File: src/rtl/seq_capture_check.sv
// seq_capture_check: captures a player's colour entries per round, optionally
// checking each against a reference, with a per-entry inactivity timeout.
module seq_capture_check #(
  parameter int COLOUR_W = 2,
  parameter int MAX_LEN = 16,
  parameter int TIMEOUT_CYCLES = 1000,
  localparam int LEN_W = $clog2(MAX_LEN + 1),
  localparam int TW = $clog2(TIMEOUT_CYCLES)
) (
  input  logic                         clk,
  input  logic                         rst_n,
  input  logic                         en,
  input  logic                         colour_in,
  input  logic [COLOUR_W-1:0]          colour_val,
  input  logic [LEN_W-1:0]             sequence_len,
  input  logic                         check_en,
  input  logic [MAX_LEN*COLOUR_W-1:0]  expected_seq,
  output logic                         busy,
  output logic                         complete,
  output logic                         match,
  output logic                         mismatch,
  output logic                         timeout,
  output logic [LEN_W-1:0]             count,
  output logic [MAX_LEN*COLOUR_W-1:0]  sequence_val
);
  typedef enum logic [1:0] {IDLE, CAPTURE, DONE} state_t;
  state_t state;
  logic prev;
  logic [LEN_W-1:0] len, len_clip, count_nx;
  logic [TW-1:0] timer, timer_nx;
  logic accept, bad;
  always_comb begin
    len_clip = sequence_len > LEN_W'(MAX_LEN) ? LEN_W'(MAX_LEN) : sequence_len;
    accept = colour_in && !prev;
    count_nx = count + LEN_W'(1);
    timer_nx = timer + TW'(1);
    bad = check_en && colour_val != expected_seq[count*COLOUR_W +: COLOUR_W];
  end
  always_ff @(posedge clk or negedge rst_n) begin
    if (!rst_n) begin
      state <= IDLE;
      prev <= 1'b0;
      len <= '0;
      count <= '0;
      timer <= '0;
      sequence_val <= '0;
      busy <= 1'b0;
      complete <= 1'b0;
      match <= 1'b0;
      mismatch <= 1'b0;
      timeout <= 1'b0;
    end else begin
      prev <= colour_in;
      case (state)
        IDLE: if (en) begin
          len <= len_clip;
          sequence_val <= '0;
          count <= '0;
          timer <= '0;
          mismatch <= 1'b0;
          timeout <= 1'b0;
          match <= len_clip == '0;
          complete <= len_clip == '0;
          busy <= len_clip != '0;
          state <= len_clip == '0 ? DONE : CAPTURE;
        end
        CAPTURE: if (!en) begin
          state <= IDLE;
          busy <= 1'b0;
          count <= '0;
          sequence_val <= '0;
          match <= 1'b0;
          mismatch <= 1'b0;
          timeout <= 1'b0;
        end else if (accept) begin
          // accept takes priority over a timeout expiring on the same cycle
          sequence_val[count*COLOUR_W +: COLOUR_W] <= colour_val;
          count <= count_nx;
          timer <= '0;
          if (bad || count_nx == len) begin
            state <= DONE;
            busy <= 1'b0;
            complete <= 1'b1;
            mismatch <= bad;
            match <= !bad;
          end
        end else begin
          timer <= timer_nx;
          if (timer_nx == TW'(TIMEOUT_CYCLES - 1)) begin
            state <= DONE;
            busy <= 1'b0;
            complete <= 1'b1;
            timeout <= 1'b1;
          end
        end
        DONE: if (!en) begin
          state <= IDLE;
          complete <= 1'b0;
          match <= 1'b0;
          mismatch <= 1'b0;
          timeout <= 1'b0;
        end
        default: state <= IDLE;
      endcase
    end
  end
endmodule
File: config.mk
export PLATFORM = ihp-sg13g2
export DESIGN_NAME = seq_capture_check
export DESIGN_NICKNAME = d
export VERILOG_FILES = /design/src/rtl/seq_capture_check.sv
export SDC_FILE = /design/constraint.sdc
export NUM_CORES = 1
export LEC_CHECK = 0
export BUFFER_PORTS_ARGS = -buffer_cell sg13g2_buf_2
export CAP_MARGIN = 20
export CORE_UTILIZATION = 40
export DETAILED_ROUTE_END_ITERATION = 6
export PLACE_DENSITY = 0.65
export SLEW_MARGIN = 5
export SYNTH_ARGS = -nofsm -noshare
export SYNTH_HDL_FRONTEND = slang
export SYNTH_SLANG_ARGS = --single-unit
File: constraint.sdc
create_clock -name clk -period 2.75 [get_ports clk]
set_input_delay 0.55 -clock clk [delete_from_list [all_inputs] [get_ports clk]]
set_output_delay 0.55 -clock clk [all_outputs]
set_load 0.1 [all_outputs]
### Word level (Yosys, flattened, before mapping)

Index checks and enable logic that the tools add are counted.

| operators by class | value |
|---|---|
| muxes and demuxes | 47 |
| reductions and logical operators | 18 |
| equality and inequality tests | 16 |
| add/subtract/negate cells | 3 |
| order comparisons | 1 |
| shift operators | 3 |

Operators by type and width:

| cell | count |
|---|---|
| 32-bit 2-to-1 mux | 3 |
| 32-bit one-hot mux with 2 select lines | 1 |
| 6-bit negator with 34-bit output | 1 |
| 2-bit by 34-bit variable shift with 32-bit output, first input constant | 1 |
| 2-bit by 34-bit variable part select with 32-bit output | 1 |
| 32-bit bitwise mux | 1 |
| 32-bit by 7-bit variable part select with 2-bit output | 1 |
| 10-bit 2-to-1 mux | 3 |
| 1-bit 2-to-1 mux | 20 |
| 5-bit 2-to-1 mux | 4 |
| 10-bit one-hot mux with 2 select lines | 1 |
| 3-bit inequality test, second input constant | 6 |
| 2-bit 2-to-1 mux | 7 |
| 1-bit one-hot mux with 3 select lines | 4 |
| 10-bit by 1-bit adder with 10-bit output, second input constant | 1 |
| 10-bit == test, second input constant | 1 |
| 5-bit one-hot mux with 2 select lines | 1 |
| 5-bit AND reduction | 2 |
| 4-bit inequality test, second input constant | 2 |
| 4-bit AND reduction | 2 |
| 2-bit inequality test, second input constant | 3 |
| 2-bit one-hot mux with 3 select lines | 1 |
| 3-bit AND reduction | 2 |
| 6-bit AND reduction | 1 |
| 16 further kinds | 18 |

| storage, ports and cells | value |
|---|---|
| bits of input ports | 44 |
| bits in registers | 60 |
| logic and storage cells | 99 |

### Logic depth before layout (Yosys ltp)

Gate-level depths: netlist of the first run.

| logic depth | value |
|---|---|
| word-level depth | 8 |
| depth in mapped cells | 10 |
| mapped depth without buffers | 7 |

### Worst setup path after synthesis of the first run

No wires, ideal clock.

| path | value |
|---|---|
| kind | register to register |
| start point | register count[0] |
| end point | register complete |
| path slack | 0.950 ns |
| stages on the path, launching flop included | 10 |
| library setup time | 0.126 ns |
| data required time | 2.624 ns |
| buffers on the path | 2 |
| period minus slack after synthesis | 1.800 ns |
| data arrival time | 1.674 ns |
| cell sequence | dfrbpq_1 buf_16 buf_16 mux2_1 mux4_1 nand3_1 and4_1 nor4_2 a221oi_1 mux2_1 |

| on the way | value |
|---|---|
| cells in the longest elaborated chain, start to end | 6 |

RTL lines:

| what | line | text |
|---|---|---|
| from (decl) | 23 | `output logic [LEN_W-1:0] count,` |
| from (signal assigned) | 78 | `count <= count_nx;` |
| 32-bit by 7-bit variable part select with 2-bit output | 37 | `bad = check_en && colour_val != expected_seq[count*COLOUR_W +: COLOUR_W];` |
| 2-bit inequality test | 37 |  |
| 1-bit logical AND | 37 |  |
| 1-bit logical OR (*) | 80 | `if (bad \|\| count_nx == len) begin` |
| 3-bit inequality test (no source line) (*) | - |  |
| 6-bit AND reduction (no source line) (*) | - |  |
| to (signal assigned) | 48 | `complete <= 1'b0;` |
| to (signal assigned) | 83 | `complete <= 1'b1;` |
| to (signal assigned) | 92 | `complete <= 1'b1;` |
| to (decl) | 19 | `output logic complete,` |

Every way passes the cells marked *; elsewhere a longest branch is shown, timed or not.
A chain may end at the register's enable or synchronous reset.

### Final worst setup path of the first run

| path | value |
|---|---|
| start point | register count[2] |
| end point | register complete |

The elaborated chain is that of the path after synthesis.

==> results_dict.tcl, run 1 <==
set metrics [dict create \
    status "finished, violations left" \
    violations "fanout limit" \
    grt_max_degree 17 \
    die_h_um 161.5 \
    maxCapViolCount 0 \
    synth.area.top_cells "dfrbpq_1 46%, o21ai_1 10%, nand2_1 7.1%" \
    worstSetupPathType "reg -> reg" \
    clock_latency_ns 0.34 \
    port_buffers 85 \
    critical-path-slowest-cell "nand3_1" \
    synth_common_cells "72 x o21ai_1, 63 x nand2_1, 60 x dfrbpq_1" \
    fin_crit_sh_pct 67.68 \
    setup_violations 0 \
    post_cts_resized 0 \
    clk_path_buf_depth 2 \
    power_leakage_nw 546.1 \
    cts_setup_buffers 0 \
    grt_pass1_wl_um 20530 \
    metal4_length_um 159 \
    clk_pin_slew_worst_paths_ns 0.03 \
    place_congestion 0.4719 \
    wl_metal3_um 5628 \
    cts_tree "done" \
    wl_metal2_um 7426 \
    cp_max_fo 8 \
    drv_slew 0 \
    critPathCaptureType "register" \
    drive_gt1_share_pct 22.46 \
    crit_required_ns 2.97 \
    syn_inst 396 \
    path_cells "buf_1 -> nand3_1 -> nor3_1 -> o21ai_1 -> a22oi_1 -> nor3_1 -> a221oi_1 -> mux2_1" \
    cpMostUsedCell "nor3_1" \
    yosys_warnings 1 \
    finalCriticalPeriod_ns 1.861 \
    postLayoutCoreUtil_pct 47.85 \
    setup_tns_ns 0 \
    core_area_mm2 0.01569 \
    max_freq_mhz 537.3 \
    layoutNonFillerInstCount 512 \
    antenna_found_initial 0 \
    worst_slack_ns 0.8887 \
    area_delta_synth_final_pct 17.36 \
    drv_fanout 1 \
    drc 0 \
    nFillCells 960 \
    grt_remaining_overflow 0 \
    htree_levels 4 \
    fin_area_mm2 0.007506 \
    nets 554 \
    ant_nets 0 \
    clock_sinks 60 \
    syn-cell-area_mm2 0.006396 \
    numCtsBuffers 17 \
    power.density_mw_per_mm2 393.3 \
    grt_pass1_vias 3142 \
    tap_cells 0 \
    num_vias 3140 \
    hold_buffers 0 \
    initial_core_util_pct 40.77 \
    rsz0062_at_grt "false" \
    slowest_delay_ns 0.43 \
    ys_seq_area_share_pct 45.96 \
    power.total_mw 2.952 \
    place_inst 491 \
    placed_area_mm2 0.007092 \
    hold_ws_ns 0.2846 \
    peakVddDrop_v 0.004784 \
    synth_largest_area_cell "dfrbpq_1" \
    clock-root-buffer "buf_4" \
    avgViaCountPerCell 6.133 \
    dieArea_mm2 0.02607 \
    postSynthAreaPerCell_um2 16.15 \
    tightest_slew_ns 0.4372 \
    firstDrtPassIters 4 \
    die_x_um 161.5 \
    cp-start-kind "register" \
    grt_use_total_pct 6.896 \
    synthDistinctLibCells 37 \
    skew_ns 0.009365 \
    hold_viol 0 \
    synth_most_common_cell "o21ai_1" \
    rows 33 \
    drtIter0Drc 148 \
    cp.arrival_ns 2.08 \
    synth_nets 440 \
    yosys_register_bits 60 \
    wirelength_um 13220 \
    post-dp-hpwl_um 10490 \
    detail_route.wl_per_cell_um 25.82 \
    synth.top_cell.area_share_pct 45.96 \
    num_antenna_cells 0 \
    hold_path.class "reg -> reg" \
    post-place-ws_ns 0.8080 \
    ys.flop_type "dfrbpq_1" \
    pin_count 86 \
    max_slew_margin_pct 82.56 \
]
final cells by class:
| type | count | area (um^2) | area share, % |
|---|---|---|---|
| repair buffers | 113 | 978.0 | 13.03 |
| clock inverters | 4 | 21.77 | 0.2901 |
| inverters | 11 | 61.69 | 0.8219 |
| clock buffers | 17 | 391.9 | 5.221 |
| multi-input cells | 307 | 3114 | 41.48 |
| flip-flops and latches | 60 | 2939 | 39.16 |
layer usage:
| metal | vias to the layer above | part of all wire, % | global-route usage [%] |
|---|---|---|---|
| Metal1 | 1664 | - | - |
| Metal2 | 1434 | 56 | 17.73 |
| Metal3 | 39 | 43 | 10.67 |
| Metal4 | 3 | 1.2 | 0 |
| Metal5 | - | 0.045 | 0 |
final timing paths:
check	to	slack [ns]	cells past startpoint	from
min reg2reg	sequence_val[18]$_DFFE_PN0P_	0.28	2	sequence_val[18]$_DFFE_PN0P_
max	complete$_DFFE_PN0P_	0.89	8	count[2]$_DFFE_PN0P_
max reg2reg	complete$_DFFE_PN0P_	0.89	8	count[2]$_DFFE_PN0P_
min	sequence_val[18]$_DFFE_PN0P_	0.28	2	sequence_val[18]$_DFFE_PN0P_
min in group asynchronous	timer[1]$_DFFE_PN0P_	0.45	1	rst_n
max in group asynchronous	sequence_val[11]$_DFFE_PN0P_	1.65	4	rst_n
layout by cell type, fill, tap and decap left out:
cell and count:
a21o_1 7, nor2b_1 10, or2_1 3, inv_2 1, and3_2 1, nor2b_2 1, and4_1 5, xnor2_1 5
nand2_2 1, o21ai_1 72, nor4_2 2, buf_8 16, nor3_2 1, and2_1 7, nor2_1 23, buf_1 26
dfrbpq_1 60, nor3_1 10, a22oi_1 7, nand2b_1 19, nand2_1 63, nor4_1 2, buf_4 1, nand3_1 13
and3_1 1, or3_1 2, mux2_1 14, nand4_1 4, nor2_2 4, inv_1 14, xor2_1 3, a221oi_1 2
buf_2 87, nand3b_1 6, mux4_1 5, a21oi_1 14
flip-flops by register name, indices dropped and copies added (netlist names):
name          flops
busy              1
complete          1
count             5
len               5
match             1
mismatch          1
prev              1
sequence_val     32
state             2
timeout           1
timer            10
critical path, delay by kind of cell, from the launching register on:
family / cells / cell delay (ns)
AND/OR/NAND/NOR: 3 / 0.69
AO/OA/AOI/OAI: 3 / 0.46
buffers and inverters: 1 / 0.20
multiplexers: 1 / 0.20
flip-flops: 1 / 0.19
report_power, final:
part | switching (mW) | internal [mW] | total, mW
Clock | 0.258 | 0.442 | 0.701
Combinational | 0.543 | 0.321 | 0.865
Sequential | 0.0638 | 1.32 | 1.39
logic make-up after synthesis:
| logic type | synth area share, % |
|---|---|
| and+or+nand+nor | 24.68 |
| AOI/OAI and AO/OA | 15.23 |
| DFF | 45.96 |
| buffers and inverters | 5.362 |
| muxes | 6.951 |
| xor gates and xnor gates | 1.816 |
Power figures use the tool's default switching activity.
==> run 2, diff against run 1 <==
--- a/config.mk
+++ b/config.mk
@@ -5,6 +5,7 @@
 export SDC_FILE = /design/constraint.sdc
 export NUM_CORES = 1
 export LEC_CHECK = 0
+export ABC_AREA = 1
 export BUFFER_PORTS_ARGS = -buffer_cell sg13g2_buf_2
 export CAP_MARGIN = 20
 export CORE_UTILIZATION = 40
==> constraint.sdc (replaced) <==
create_clock -name clk -period 1.8 [get_ports clk]
set_input_delay 0.36 -clock clk [delete_from_list [all_inputs] [get_ports clk]]
set_output_delay 0.36 -clock clk [all_outputs]
set_load 0.1 [all_outputs]
==> results_dict.tcl, run 2 <==
set metrics [dict create \
    yosys_register_bits 60 \
    pin_count 86 \
    synth_simple_gate_area_share_pct 28.36 \
    wirelength_um 13740 \
    synth.top_cell.area_share_pct 45.44 \
    clock-root-buffer "buf_4" \
    critPathCaptureType "register" \
    clock_latency_ns 0.33 \
    postLayoutCoreUtil_pct 49.38 \
    status "finished, violations left" \
    finalCriticalPeriod_ns 1.623 \
    layout_common_cells "93 x nand2_1, 88 x buf_2, 77 x inv_1, 59 x o21ai_1, 59 x dfrbpq_1" \
    crit_required_ns 2.01 \
    clk_path_buf_depth 2 \
    firstDrtPassIters 4 \
    synth_common_cells "94 x nand2_1, 73 x inv_1, 60 x dfrbpq_1" \
    synth_nets 520 \
    die_x_um 162.2 \
    tap_cells 0 \
    synth.area.top_cells "dfrbpq_1 45%, nand2_1 11%, o21ai_1 8.3%" \
    regMostFlops "sequence_val" \
    grt_pass1_vias 3454 \
    power.density_mw_per_mm2 565.3 \
    synth_largest_area_cell "dfrbpq_1" \
    peakVddDrop_v 0.006707 \
    postSynthAreaPerCell_um2 13.59 \
    initial_core_util_pct 40.92 \
    p_int_mw 3.057 \
    top_regs "sequence_val x32, timer x10" \
    setup_violations 0 \
    switching_share_pct 30.71 \
    port_buffers 85 \
    tightest_slew_ns 0.2989 \
    slowest_delay_ns 0.21 \
    grt_pass1_wl_um 21500 \
    cp_max_fo 4 \
    hold_ws_ns 0.1256 \
    drive_gt1_share_pct 21.97 \
    syn-cell-area_mm2 0.006468 \
    cts_tree "done" \
    largest_reg_flops 32 \
    path_cells "nand2_1 -> nor2_1 -> inv_1 -> nor2_2 -> inv_1 -> nor3_2 -> nand2_2 -> xnor2_1 -> and3_1 -> nor2b_1 -> nor2_1 -> nand4_1 -> nand2_1" \
    pwr-share-comb_pct 28.6 \
    clk_pin_slew_worst_paths_ns 0.03 \
    avgViaCountPerCell 5.677 \
    htree_levels 4 \
    post-dp-hpwl_um 11010 \
    num_vias 3463 \
    core_area_mm2 0.01581 \
    numCtsBuffers 17 \
    synth_compound_area_share_pct 12.96 \
    fin_crit_sh_pct 90.18 \
    yosys_warnings 1 \
    cp.arrival_ns 1.83 \
    die_h_um 162.2 \
    maxCapViolCount 0 \
    max_freq_mhz 616.0 \
    place_congestion 0.5107 \
    setup_tns_ns 0 \
    drtIter0Drc 235 \
    final_common_cell "nand2_1" \
    switching_power_mw 1.355 \
    muxShareOfSynthArea_pct 0 \
    syn_inst 476 \
    rows 33 \
    hold_path.class "in -> reg" \
    ys_seq_area_share_pct 45.44 \
    synth_most_common_cell "nand2_1" \
    hold_viol 0 \
    dieArea_mm2 0.02630 \
    antenna_found_initial 0 \
    p_seq_share_pct 47.4 \
    detail_route.wl_per_cell_um 22.52 \
    clock_sinks 60 \
    ys.flop_type "dfrbpq_1" \
    num_antenna_cells 0 \
    clkPwrFrac_pct 24.0 \
    ant_nets 0 \
    grt_remaining_overflow 0 \
    critical-path-slowest-cell "dfrbpq_1" \
    grt_use_total_pct 7.189 \
    cp-start-kind "register" \
    synthDistinctLibCells 29 \
    worstSetupPathType "reg -> reg" \
    grt_max_degree 17 \
    drv_fanout 1 \
    skew_ns 0.003913 \
    drc 0 \
    area_delta_synth_final_pct 20.67 \
    max_slew_margin_pct 88.08 \
    synth_xor_area_share_pct 2.917 \
    rsz0062_at_grt "false" \
    power_leakage_nw 528.1 \
    nFillCells 998 \
    nets 652 \
    synth_comb_area_leader "simple AND/OR/NAND/NOR gates" \
    path_delay_family "simple AND/OR/NAND/NOR gates" \
    crit_buf_inv 2 \
    drv_slew 0 \
    violations "fanout limit" \
]
-- run 2: layout make-up --
cell class | count | area (um^2) | area share (%)
Clock buffer | 17 | 391.9 | 5.021
Clock inverter | 4 | 21.77 | 0.2789
Inverter | 82 | 469.9 | 6.020
Multi-Input combinational cell | 323 | 2865 | 36.70
Sequential cell | 60 | 2941 | 37.68
Timing Repair Buffer | 124 | 1116 | 14.30
-- run 2: per-layer routing --
metal,up-vias,wire length [um],track usage (%)
Metal1,1846,-,-
Metal2,1561,7648,18.37
Metal3,56,5844,11.15
Metal4,0,245,0.05176
Metal5,-,0,0
-- run 2: final timing paths --
check | start | to | slack [ns] | cells after the start
worst max-delay path | timer[1]$_DFFE_PN0P_ | state[1]$_DFFE_PN0P_ | 0.18 | 13
worst min-delay path | colour_in | prev$_DFF_PN0_ | 0.13 | 1
worst max register to register | timer[1]$_DFFE_PN0P_ | state[1]$_DFFE_PN0P_ | 0.18 | 13
worst min register to register | mismatch$_DFFE_PN0P_ | mismatch$_DFFE_PN0P_ | 0.29 | 2
max in group asynchronous | rst_n | count[4]$_DFFE_PN0P_ | 1.12 | 3
min in group asynchronous | rst_n | timer[6]$_DFFE_PN0P_ | 0.29 | 1
-- run 2: power by group through the flow --
| stage | Clock, mW | Sequential, mW | Combinational [mW] |
|---|---|---|---|
| 2_1_floorplan | 0 | 2.29 | 0.770 |
| 3_3_place_gp | 0 | 2.10 | 1.23 |
| 3_5_place_dp | 0 | 2.11 | 1.25 |
| 4_1_cts | 1.08 | 2.09 | 1.25 |
| 5_1_grt | 1.16 | 2.10 | 1.39 |
| 6_report | 1.06 | 2.09 | 1.26 |
-- run 2: timing repair --
action / 4_1_cts / 5_1_grt
hold buffers: 0 / 0
setup buffers: 0 / 4
setup endpoints to repair: 0 / 6
gates resized for setup: 0 / 3
-- run 2: kinds of logic after synthesis --
| family | Yosys count |
|---|---|
| AO/OA/AOI/OAI | 90 |
| XOR/XNOR | 13 |
| buffers and inverters | 93 |
| flip-flops | 60 |
| AND/OR/NAND/NOR | 220 |
-- run 2: stage by stage --
stage / power [mW] / instances / setup WS, ns / area [um^2]
after global placement: 3.333 / 585 / 0.1828 / 7348
after global routing: 4.651 / 610 / 0.009631 / 7806
final: 4.412 / 610 / 0.1767 / 7806
after detailed placement: 3.354 / 585 / 0.1517 / 7348
after floorplan: 3.060 / 476 / 0.04451 / 6468
after CTS: 4.426 / 606 / 0.1253 / 7762
